==> src/rtl/knob_encoder_controller.sv <==
// rtl/knob_encoder_controller.sv - quadrature encoder to clamped setting value
module knob_encoder_controller #(
  parameter int                 VALUE_W         = 18,
  parameter logic [VALUE_W-1:0] MAX_VALUE       = 18'h3FFFF,
  parameter logic [VALUE_W-1:0] PRESET          = '0,
  parameter int                 STEP            = 1,
  parameter int                 DEBOUNCE_CYCLES = 1000
`ifdef KNOB_ACCEL_EN
  , parameter int               ACCEL_WINDOW    = 50000
`endif
) (
  input  logic               clk,
  input  logic               reset_n,
  input  logic               knob_a,
  input  logic               knob_b,
  input  logic               knob_btn,
  output logic [VALUE_W-1:0] value,
  output logic               step_pulse,
  output logic               step_dir,
  output logic               at_min,
  output logic               at_max
);

  localparam int               CNT_W    = $clog2(DEBOUNCE_CYCLES + 1);
  localparam logic [CNT_W-1:0] CNT_LAST = CNT_W'(DEBOUNCE_CYCLES - 1);
  localparam logic [2:0]       RST_LVL  = 3'b110;
  localparam int               CALC_W   = VALUE_W + 4;

  typedef enum logic [1:0] {
    PH_00   = 2'b00,
    PH_01   = 2'b01,
    PH_10   = 2'b10,
    PH_REST = 2'b11
  } phase_e;

  // Bit order {A, B, btn} throughout the input pipeline.
  logic [2:0]       sync1_q, sync2_q, db_q;
  logic [CNT_W-1:0] cnt_q [3];

  always_ff @(posedge clk or negedge reset_n) begin
    if (!reset_n) begin
      sync1_q <= RST_LVL;
      sync2_q <= RST_LVL;
      db_q    <= RST_LVL;
      for (int i = 0; i < 3; i++) cnt_q[i] <= '0;
    end else begin
      sync1_q <= {knob_a, knob_b, knob_btn};
      sync2_q <= sync1_q;
      for (int i = 0; i < 3; i++) begin
        if (sync2_q[i] == db_q[i]) begin
          cnt_q[i] <= '0;
        end else if (cnt_q[i] == CNT_LAST) begin
          cnt_q[i] <= '0;
          db_q[i]  <= sync2_q[i];
        end else begin
          cnt_q[i] <= cnt_q[i] + 1'b1;
        end
      end
    end
  end

  phase_e            state_q, state_d, cw_next, ccw_next;
  logic signed [2:0] q_q, q_d;
  logic              det_cw, det_ccw;

  always_comb begin
    state_d  = phase_e'(db_q[2:1]);
    q_d      = q_q;
    det_cw   = 1'b0;
    det_ccw  = 1'b0;
    cw_next  = PH_REST;
    ccw_next = PH_REST;
    unique case (state_q)
      PH_REST: begin cw_next = PH_10;   ccw_next = PH_01;   end
      PH_10:   begin cw_next = PH_00;   ccw_next = PH_REST; end
      PH_00:   begin cw_next = PH_01;   ccw_next = PH_10;   end
      default: begin cw_next = PH_REST; ccw_next = PH_00;   end
    endcase
    // A full detent is the fourth same-direction quarter, landing on REST.
    if (state_d != state_q) begin
      if (state_d == cw_next) begin
        q_d = q_q + 3'sd1;
        if (state_d == PH_REST) begin
          det_cw = (q_q == 3'sd3);
          q_d    = '0;
        end
      end else if (state_d == ccw_next) begin
        q_d = q_q - 3'sd1;
        if (state_d == PH_REST) begin
          det_ccw = (q_q == -3'sd3);
          q_d     = '0;
        end
      end else begin
        q_d = '0;
      end
    end
  end

  logic               btn_prev_q, load;
  logic [VALUE_W-1:0] value_q, value_d;
  logic               pulse_q, pulse_d, dir_q, dir_d, at_min_q, at_max_q;
  logic [CALC_W-1:0]  step_eff, val_ext, max_ext;

  assign load = db_q[0] & ~btn_prev_q;

`ifdef KNOB_ACCEL_EN
  localparam int             ACC_W   = $clog2(ACCEL_WINDOW + 1);
  localparam logic [ACC_W-1:0] ACC_MAX = ACC_W'(ACCEL_WINDOW);
  logic [ACC_W-1:0] acc_cnt_q;
  logic             acc_valid_q, fast;

  assign fast     = acc_valid_q && (acc_cnt_q < ACC_MAX) &&
                    ((det_cw && dir_q) || (det_ccw && !dir_q));
  assign step_eff = fast ? CALC_W'(STEP * 8) : CALC_W'(STEP);

  always_ff @(posedge clk or negedge reset_n) begin
    if (!reset_n) begin
      acc_cnt_q   <= '0;
      acc_valid_q <= 1'b0;
    end else if (pulse_d) begin
      acc_cnt_q   <= '0;
      acc_valid_q <= 1'b1;
    end else if (acc_cnt_q != ACC_MAX) begin
      acc_cnt_q <= acc_cnt_q + 1'b1;
    end
  end
`else
  assign step_eff = CALC_W'(STEP);
`endif

  always_comb begin
    val_ext = CALC_W'(value_q);
    max_ext = CALC_W'(MAX_VALUE);
    value_d = value_q;
    pulse_d = 1'b0;
    dir_d   = dir_q;
    // Button load outranks a detent completing in the same cycle.
    if (load) begin
      value_d = PRESET;
    end else if (det_cw) begin
      pulse_d = 1'b1;
      dir_d   = 1'b1;
      value_d = (val_ext + step_eff > max_ext) ? MAX_VALUE : VALUE_W'(val_ext + step_eff);
    end else if (det_ccw) begin
      pulse_d = 1'b1;
      dir_d   = 1'b0;
      value_d = (val_ext < step_eff) ? '0 : VALUE_W'(val_ext - step_eff);
    end
  end

  always_ff @(posedge clk or negedge reset_n) begin
    if (!reset_n) begin
      state_q    <= PH_REST;
      q_q        <= '0;
      btn_prev_q <= 1'b0;
      value_q    <= PRESET;
      pulse_q    <= 1'b0;
      dir_q      <= 1'b0;
      at_min_q   <= (PRESET == '0);
      at_max_q   <= (PRESET == MAX_VALUE);
    end else begin
      state_q    <= state_d;
      q_q        <= q_d;
      btn_prev_q <= db_q[0];
      value_q    <= value_d;
      pulse_q    <= pulse_d;
      dir_q      <= dir_d;
      at_min_q   <= (value_d == '0);
      at_max_q   <= (value_d == MAX_VALUE);
    end
  end

  assign value      = value_q;
  assign step_pulse = pulse_q;
  assign step_dir   = dir_q;
  assign at_min     = at_min_q;
  assign at_max     = at_max_q;

endmodule

==> config.mk <==
export PLATFORM = asap7
export DESIGN_NAME = knob_encoder_controller
export DESIGN_NICKNAME = d
export VERILOG_FILES = /design/src/rtl/knob_encoder_controller.sv
export SDC_FILE = /design/constraint.sdc
export NUM_CORES = 1
export LEC_CHECK = 0
export BUFFER_PORTS_ARGS = -buffer_cell BUFx2_ASAP7_75t_R
export CAP_MARGIN = 20
export CORE_AREA = 1 1 9.4 15.8
export CORNER = TC
export DETAILED_ROUTE_END_ITERATION = 16
export DIE_AREA = 0 0 10.4 16.8
export PLACE_DENSITY = 0.76
export SLEW_MARGIN = 25
export SYNTH_ARGS = -nofsm -noshare
export SYNTH_HDL_FRONTEND = slang
export SYNTH_SLANG_ARGS = --single-unit
==> constraint.sdc <==
# times in ps, capacitances in fF
create_clock -name clk -period 446 [get_ports clk]
set_clock_uncertainty 20 [all_clocks]
set_input_delay 133.8 -clock clk [delete_from_list [all_inputs] [get_ports clk]]
set_output_delay 133.8 -clock clk [all_outputs]
set_load 5 [all_outputs]
==> results.py, run 1 <==
metrics = {
    "run_status": {
        "run_status": "finished, final reports clean",
    },
    "timing": {
        "layout_worst_path_cycle_share": 0.986,
        "setup-violations-final": 0,
        "slew_violations": 0,
        "slew_headroom": 0.478,
        "worst_hold_slack_ps": 27.1,
        "max_freq_mhz": 2270,
        "setup_ws_ps": 6.18,
        "hold_viol_final": 0,
        "rsz0062_at_grt": "false",
        "period_needed_ps": 440,
        "worst_pin_slew_ps": 167,
    },
    "floorplanning": {
        "fp.dieW_um": 10.4,
        "num_rows": 54,
        "die_y_um": 16.8,
        "die_area_sq_um": 175,
        "initial_utilization": 0.539,
        "io_pins": 27,
        "coreArea_sq_um": 122,
    },
    "routing": {
        "drt_iter0_drc": 107,
        "first_pass_iters": 4,
        "drc_errors": 0,
        "wl_um": 1380,
        "ant_nets": 0,
        "vias": 4946,
        "wire_per_inst_um": 1.97,
        "viasPerCell": 7.06,
    },
    "synthesis": {
        "netlist-cell-type-count": 36,
        "yosys_warnings": 1,
        "synthCells": 479,
        "synth_top_cells_by_area": "DFFASRHQNx1 (39%), AND3x1 (5.6%), NAND2x1 (4.8%)",
        "ys_seq_area_frac": 0.386,
        "syn_avg_cell_area_sq_um": 0.137,
        "synth.top_cell.area_share": 0.386,
        "synth_top_area_cell": "DFFASRHQNx1",
        "synth_seq_cells": 67,
        "netlist_area_sq_um": 65.8,
    },
    "cts": {
        "clk_pin_slew_ps": 23,
        "clk_latency_ps": 63,
        "clock_path_buffers": 2,
        "cts_tree": "done",
        "cts_root_buf": "BUFx4",
        "clock_sinks": 67,
        "numCtsBuffers": 9,
        "htreeDepth": 3,
        "cts_setup_buffers": 0,
    },
    "cells_and_area": {
        "mostFrequentLayoutCells": "DFFASRHQNx1 (67), TIEHIx1 (67), INVx1 (43)",
        "num_antenna_cells": 0,
        "final_area_sq_um": 76.7,
        "n_fill_cell": 659,
        "post_route_cells_drive_above_1_share": 0.310,
        "fin_nets": 593,
        "seq_area_sq_um": 25.4,
        "multi_input_comb_area_sq_um": 36.0,
        "final_cell_count_no_fill": 701,
        "area_growth_pct": 16.7,
    },
    "placed_design": {
        "hpwlAfterDp_um": 1080,
        "gp_congestion": 0.641,
        "dpl_worst_slack_ps": 6.57,
        "placed_cells": 685,
        "placed_area_sq_um": 74.9,
        "portBuffers": 26,
    },
    "pwr": {
        "ir_drop_uv": 1040,
        "pwr_density_cell_nw_per_um2": 3310,
        "p_leak_nw": 69.0,
    },
    "critical_path": {
        "worstPathRequired_ps": 474,
        "path_class": "register to register",
        "worstPathArrival_ps": 467,
        "cp-end-kind": "register",
        "critPathMaxFanout": 8,
        "cp-start-kind": "register",
    },
    "global_routing": {
        "grt_pass1_vias": 4674,
        "grt_max_degree": 33,
        "overflow": 0,
        "grt_usage": 0.0973,
        "grt_pass1_wl_um": 2210,
    },
    "run": {
        "maxCapViolations": 0,
    },
    "worst_hold_path": {
        "hold_path.class": "register to register",
    },
}
[power breakdown]
part           switching (W)  leakage [nW]  internal, W
registers         0.00000264          9.84     0.000106
clock network      0.0000637          2.18    0.0000654
logic              0.0000105          56.9   0.00000539
total              0.0000769          69.0     0.000177
[cell type report]
type / instances / area share
Clock buffer: 13 / 0.0201
Clock inverter: 3 / 0.00304
Inverter: 43 / 0.0245
Multi-Input combinational cell: 336 / 0.470
Sequential cell: 67 / 0.331
Tap cell: 108 / 0.0410
Tie cell: 67 / 0.0382
Timing Repair Buffer: 64 / 0.0726
[logic make-up (layout without fill, tap and decap cells)]
| logic type | Yosys count | count (layout) | synth area share |
|---|---|---|---|
| AOI/OAI and AO/OA | 85 | 85 | 0.148 |
| xor gates and xnor gates | 30 | 30 | 0.0732 |
| adders and majority gates | 1 | 1 | 0.00200 |
| buffers and inverters | 75 | 123 | 0.0687 |
| DFF | 67 | 67 | 0.386 |
| other | 1 | 67 | 0.000665 |
| and+or+nand+nor | 220 | 220 | 0.321 |
[path summary, 6_finish.rpt]
path / startpoint / endpoint / slack, ps / cells past startpoint
worst max-delay path: value[1] / at_max / 6 / 9
worst min-delay path: sync1_q[0] / sync2_q[0] / 27 / 1
worst max register to register: value[1] / at_max / 6 / 9
worst min register to register: sync1_q[0] / sync2_q[0] / 27 / 1
max in group asynchronous: reset_n / cnt_q[14] / 219 / 2
min in group asynchronous: reset_n / value[16] / 71 / 1
[per-layer routing]
metal / global-route usage / routed length, um / up-vias
M7: 0 / 0 / -
M6: 0 / 0 / 0
M5: 0.0459 / 74 / 0
M4: 0.0179 / 93 / 72
M3: 0.235 / 822 / 296
M2: 0.169 / 392 / 2745
M1: - / - / 1833
[critical path, stage by stage (launching register included)]
cell and delay, ps:
DFFASRHQNx1 65, BUFx3 27, AND5x1 69, AND5x1 50, XNOR2x2 25, AND3x1 24
OR4x1 28, AND5x2 41, AND5x1 39, AND5x2 33
[per-stage QoR]
step,power [W],TNS (ps),util
2_1_floorplan,0.000122,-0.0366,-
3_3_place_gp,0.000128,0,0.614
3_5_place_dp,0.000128,0,0.614
4_1_cts,0.000255,0,0.628
5_1_grt,0.000262,0,0.629
6_report,0.000254,0,0.629
[Yosys cell counts]
master       number
AND2x2           33
AND3x1           42
AND4x1           16
AND5x1            9
AND5x2            1
AO21x1           24
AO221x1           2
AO22x1            2
AO31x2            1
AO32x1            3
AOI211x1          6
AOI21x1           5
BUFx2            27
BUFx3             1
BUFx6f            4
DFFASRHQNx1      67
INVx1            43
MAJx2             1
NAND2x1          36
NAND3x1           6
NOR2x1           13
NOR3x1            4
OA211x2          11
OA21x2           15
OA31x2            1
OA33x2            1
OAI21x1          12
OAI22x1           2
OR2x2             8
OR3x1            27
OR4x1            19
OR4x2             1
OR5x1             5
TIEHIx1           1
XNOR2x2          19
XOR2x2           11
[state kept, by name, summed over array words and instances (netlist names)]
name	count
btn_prev_q	1
db_q	3
value	18
state_q	2
step_pulse	1
q_q	3
step_dir	1
sync1_q	3
at_max	1
at_min	1
cnt_q	30
sync2_q	3
[repair_timing]
| action | in CTS | in global routing |
|---|---|---|
| setup endpoints to repair | 0 | 1 |
| gates resized for setup | 0 | 1 |
| endpoints found under the hold margin | 0 | 0 |
| hold buffers | 0 | 0 |
No activity file was read; power rests on OpenSTA's default activity.
==> inputs of run 2 (changes only) <==
- CORE_AREA: 1 1 9.4 15.8 -> 1 1 12.3 20.9
- DIE_AREA: 0 0 10.4 16.8 -> 0 0 13.3 21.9
- PLACE_DENSITY: 0.76 -> 0.47
==> results.py, run 2 (synthesis gave the netlist of run 1 again) <==
metrics = {
    "run_status": {
        "run_status": "finished, final reports clean",
    },
    "placed_design": {
        "dpl_worst_slack_ps": 8.32,
        "placed_area_sq_um": 76.2,
        "portBuffers": 26,
        "placed_cells": 726,
        "hpwlAfterDp_um": 1290,
        "gp_congestion": 0.551,
    },
    "cells_and_area": {
        "largest_reg_flops": 30,
        "regMostFlops": "cnt_q",
        "fin_nets": 596,
        "final_cell_count_no_fill": 741,
        "post_route_cells_drive_above_1_share": 0.314,
        "area_growth_pct": 18.2,
        "num_antenna_cells": 0,
        "mostFrequentLayoutCells": "DFFASRHQNx1 (67), TIEHIx1 (67), INVx1 (43)",
        "final_area_sq_um": 77.7,
    },
    "timing": {
        "worst_pin_slew_ps": 121,
        "slew_violations": 0,
        "setup_ws_ps": 8.77,
        "slew_headroom": 0.622,
        "hold_viol_final": 0,
        "rsz0062_at_grt": "false",
        "period_needed_ps": 437,
        "fin_tns_setup_ps": 0,
        "max_freq_mhz": 2290,
        "setup-violations-final": 0,
        "layout_worst_path_cycle_share": 0.980,
    },
    "critical_path": {
        "cp-end-kind": "register",
        "critPathMaxFanout": 9,
        "crit_top_cell": "AND5x2",
        "cp-start-kind": "register",
        "crit_family": "simple AND/OR/NAND/NOR gates",
        "worstPathRequired_ps": 472,
        "critical_path.max_stage_delay_ps": 70,
        "worstPathArrival_ps": 463,
        "crit_path_cell_trace": "OR5x1 -> OR4x1 -> OAI21x1 -> OA21x2 -> OA211x2 -> AND5x2 -> AND5x1 -> AND5x2",
        "path_class": "register to register",
        "crit_path_top_delay_cell": "OR4x1",
        "critPathBufInv": 0,
    },
    "floorplanning": {
        "num_rows": 73,
        "initial_utilization": 0.297,
        "fp.dieW_um": 13.3,
        "coreArea_sq_um": 221,
        "die_area_sq_um": 291,
        "die_y_um": 21.9,
        "io_pins": 27,
    },
    "run": {
        "maxCapViolations": 0,
    },
    "cts": {
        "numCtsBuffers": 9,
        "clk_latency_ps": 64,
        "htreeDepth": 3,
        "clock_path_buffers": 2,
        "clk_pin_slew_ps": 24,
        "clock_sinks": 67,
        "cts_setup_buffers": 0,
        "cts_root_buf": "BUFx4",
        "cts_tree": "done",
    },
    "global_routing": {
        "busiest_layer": "M3",
        "grt_usage": 0.0675,
        "grt_util_m2": 0.118,
        "grt_pass1_vias": 4557,
        "grt_max_degree": 24,
        "m4_usage": 0.0125,
        "use_m3": 0.166,
        "grt_pass1_wl_um": 2440,
        "overflow": 0,
    },
    "routing": {
        "viasPerCell": 6.46,
        "ant_nets": 0,
        "first_pass_iters": 4,
        "vias": 4789,
        "wl_um": 1590,
        "drc_errors": 0,
        "drt_iter0_drc": 78,
        "wire_per_inst_um": 2.14,
    },
    "pwr": {
        "p_total_w": 0.000243,
        "p_leak_nw": 68.6,
        "pwr_density_cell_nw_per_um2": 3130,
        "ir_drop_uv": 1890,
    },
    "worst_hold_path": {
        "hold_path.class": "register to register",
    },
}
-- run 2: power breakdown --
| part | switching, W | internal [W] | total [W] |
|---|---|---|---|
| Combinational | 0.0000105 | 0.00000555 | 0.0000161 |
| Clock | 0.0000685 | 0.0000497 | 0.000118 |
| Sequential | 0.00000261 | 0.000106 | 0.000109 |
-- run 2: routing by layer --
layer  vias to the layer above  wire (um)
M1                        1838          -
M2                        2716        500
M3                         197        951
M4                          38         72
M5                           0         64
M6                           0          0
M7                           -          0
-- run 2: timing repair --
action | in CTS | in global routing
hold buffers | 0 | 0
setup endpoints to repair | 0 | 1
resized for setup | 0 | 1
-- run 2: final timing paths --
path	cells after the start	to	startpoint	slack, ps
worst min register to register	1	sync2_q[0]	sync1_q[0]	26
max in group asynchronous	2	cnt_q[7]	reset_n	251
worst max-delay path	8	at_max	value[10]	9
worst max register to register	8	at_max	value[10]	9
min in group asynchronous	1	cnt_q[17]	reset_n	63
worst min-delay path	1	sync2_q[0]	sync1_q[0]	26
-- run 2: stage by stage --
step | hold WS, ps | util
after floorplan | 26.6 | -
final | 26.5 | 0.351
after global placement | 27.2 | 0.344
after global routing | 27.7 | 0.351
after CTS | 26.9 | 0.351
after detailed placement | 27.7 | 0.344
-- run 2: area by class of cell --
class / count / area (sq um)
Inverter: 43 / 1.88
Sequential cell: 67 / 25.4
Tie cell: 67 / 2.93
Timing Repair Buffer: 67 / 5.72
Fill cell: 1117 / 144
Clock inverter: 5 / 0.467
Multi-Input combinational cell: 336 / 36.0
Clock buffer: 10 / 1.09
Tap cell: 146 / 4.26
-- run 2: worst reg2reg max path, stage delays in order (launching register included) --
cell and delay, ps:
DFFASRHQNx1 64, OR5x1 55, OR4x1 70, OAI21x1 40, OA21x2 30, OA211x2 33, AND5x2 35, AND5x1 39
AND5x2 33
==> inputs of run 3 (changes only) <==
- ABC_AREA: unset -> 1
- CORE_AREA: 1 1 12.3 20.9 -> 1 1 12.8 21.7
- DIE_AREA: 0 0 13.3 21.9 -> 0 0 13.8 22.7
==> results.py, run 3 <==
metrics = {
    "cells_and_area": {
        "regMostFlops": "cnt_q",
        "final_common_cell": "NOR2x1",
        "final_cell_count_no_fill": 802,
        "post_route_cells_drive_above_1_share": 0.220,
        "num_antenna_cells": 0,
        "largest_reg_flops": 30,
        "mostFrequentLayoutCells": "NOR2x1 (84), INVx1 (79), NAND2x1 (75)",
        "area_growth_pct": 13.7,
        "fin_nets": 650,
    },
    "synthesis": {
        "netlist_area_sq_um": 71.1,
        "synth.top_cell.area_share": 0.357,
        "synth-main-ff-cell": "DFFASRHQNx1",
        "yosys_warnings": 1,
        "syn_avg_cell_area_sq_um": 0.130,
        "ys_seq_area_frac": 0.357,
        "synth-compound-area-share": 0.131,
        "synthAdderAreaFrac": 0,
        "synth_top_area_cell": "DFFASRHQNx1",
        "synthCells": 548,
        "synth_seq_cells": 67,
        "synth_xor_area_frac": 0.0658,
        "async_flop_share": 1.00,
        "synth_simple_gate_area_frac": 0.360,
        "synth_top_cells_by_area": "DFFASRHQNx1 (36%), NOR2x1 (10%), NAND2x1 (9.2%)",
        "netlist-cell-type-count": 35,
        "synth_common_cells": "NOR2x1 (84), INVx1 (79), NAND2x1 (75), DFFASRHQNx1 (67), AND3x1 (35)",
        "synth.most_common_cell": "NOR2x1",
        "synth_comb_area_leader": "simple AND/OR/NAND/NOR gates",
    },
    "timing": {
        "max_freq_mhz": 2330,
        "worst_pin_slew_ps": 177,
        "fin_tns_setup_ps": 0,
        "slew_violations": 0,
        "setup-violations-final": 0,
        "slew_headroom": 0.448,
        "rsz0062_at_grt": "false",
        "period_needed_ps": 429,
        "hold_viol_final": 0,
        "layout_worst_path_cycle_share": 0.961,
    },
    "floorplanning": {
        "die_y_um": 22.7,
        "coreArea_sq_um": 242,
        "die_area_sq_um": 313,
        "io_pins": 27,
        "num_rows": 76,
        "initial_utilization": 0.294,
        "fp.dieW_um": 13.8,
    },
    "critical_path": {
        "r2r_slack_ps": 17,
        "rr_endpoint": "at_min",
        "crit_top_cell": "NOR2x1",
        "rr_worst_depth": 12,
        "worstPathArrival_ps": 456,
        "cp-end-kind": "register",
        "worstPathRequired_ps": 474,
        "critical_path.max_stage_delay_ps": 91,
        "path_class": "register to register",
        "critPathMaxFanout": 7,
        "timing.rr.start": "value[5]",
        "crit_path_cell_trace": "NOR2x1 -> INVx1 -> NOR2x2 -> NAND2x2 -> NOR2x2 -> NOR2x1 -> AOI21x1 -> INVx1 -> AOI21x1 -> NOR2x1 -> NAND2x1 -> NOR3x1",
        "cp-start-kind": "register",
        "crit_path_top_delay_cell": "DFFASRHQNx1",
    },
    "routing": {
        "drc_errors": 0,
        "drt_iter0_drc": 69,
        "wl_um": 1540,
        "first_pass_iters": 2,
        "vias": 4622,
        "ant_nets": 0,
        "viasPerCell": 5.76,
        "wire_per_inst_um": 1.91,
    },
    "run": {
        "maxCapViolations": 0,
    },
    "cts": {
        "post_cts_resized": 0,
        "htreeDepth": 3,
        "numCtsBuffers": 9,
        "clk_pin_slew_ps": 25,
        "clock_path_buffers": 2,
        "cts_setup_buffers": 0,
        "clk_latency_ps": 66,
        "hold_buffers": 0,
        "cts_root_buf": "BUFx4",
        "clock_sinks": 67,
        "cts_tree": "done",
    },
    "placed_design": {
        "portBuffers": 26,
        "hpwlAfterDp_um": 1250,
        "placed_cells": 784,
        "gp_congestion": 0.526,
    },
    "global_routing": {
        "grt_pass1_wl_um": 2400,
        "grt_usage": 0.0626,
        "grt_max_degree": 33,
        "grt_pass1_vias": 4513,
        "overflow": 0,
    },
    "worst_hold_path": {
        "hold_path.class": "register to register",
        "hold_depth": 1,
        "whs_endpoint": "sync2_q[1]",
        "holdCritStartpoint": "sync1_q[1]",
    },
    "run_status": {
        "run_status": "finished, final reports clean",
    },
    "pwr": {
        "pwr_density_cell_nw_per_um2": 3000,
        "p_leak_nw": 65.7,
        "ir_drop_uv": 1140,
    },
}
-- run 3: cell types whose count changed after synthesis, sizes merged, moves of 20 or more --
| cell | change |
|---|---|
| AOI21 | +23 |
| NOR2 | +81 |
| OR4 | -20 |
| NAND2 | +48 |
| OR3 | -21 |
| INV | +45 |
-- run 3: area by class of cell --
class / instances / area (sq um)
Sequential cell: 67 / 25.4
Multi-Input combinational cell: 376 / 39.6
Tap cell: 152 / 4.43
Timing Repair Buffer: 36 / 2.83
Inverter: 88 / 4.07
Fill cell: 1196 / 161
Tie cell: 67 / 2.93
Clock inverter: 7 / 0.642
Clock buffer: 9 / 0.919
-- run 3: critical path, delay by kind of cell (launching register included) --
family                 cells  cell delay (ps)
AOI/OAI and AO/OA          2               42
and+or+nand+nor            8              209
DFF                        1               91
buffers and inverters      2               41
-- run 3: where the power goes --
part / internal [W] / total [W] / switching [W]
clock: 0.0000446 / 0.000120 / 0.0000750
combinational: 0.00000407 / 0.0000151 / 0.0000110
sequential: 0.000106 / 0.000108 / 0.00000191
total: 0.000154 / 0.000242 / 0.0000879
-- run 3: worst max path at each step --
stage                         to  slack (ps)      from
after floorplan           at_max          73   db_q[2]
after global placement    at_min          15  value[1]
after detailed placement  at_min          17  value[1]
after CTS                 at_min          13  value[1]
after global routing      at_min         0.3  value[5]
final                     at_min          17  value[5]
-- run 3: kinds of logic after synthesis --
kind of cell / count (synthesis)
simple gates: 263
buf+inv: 104
other cells: 1
compound gates: 84
flops: 67
xor+xnor: 29
-- run 3: routing by layer --
| layer | global-route usage | wire, um | up-vias |
|---|---|---|---|
| M7 | 0 | 0 | - |
| M6 | 0 | 0 | 0 |
| M5 | 0.0201 | 34 | 0 |
| M4 | 0.0126 | 52 | 26 |
| M3 | 0.162 | 964 | 112 |
| M2 | 0.104 | 483 | 2654 |
| M1 | - | - | 1830 |
-- run 3: through the flow --
step	power (W)	worst slack [ps]	hold WS [ps]	instance area [sq um]	util
2_1_floorplan	0.000120	73.2	26.6	74.0	-
3_3_place_gp	0.000126	14.5	27.0	79.1	0.327
3_5_place_dp	0.000126	17.3	27.5	79.1	0.327
4_1_cts	0.000247	13.3	26.2	80.7	0.334
5_1_grt	0.000254	0.259	27.0	80.8	0.335
6_report	0.000242	17.5	25.6	80.8	0.335
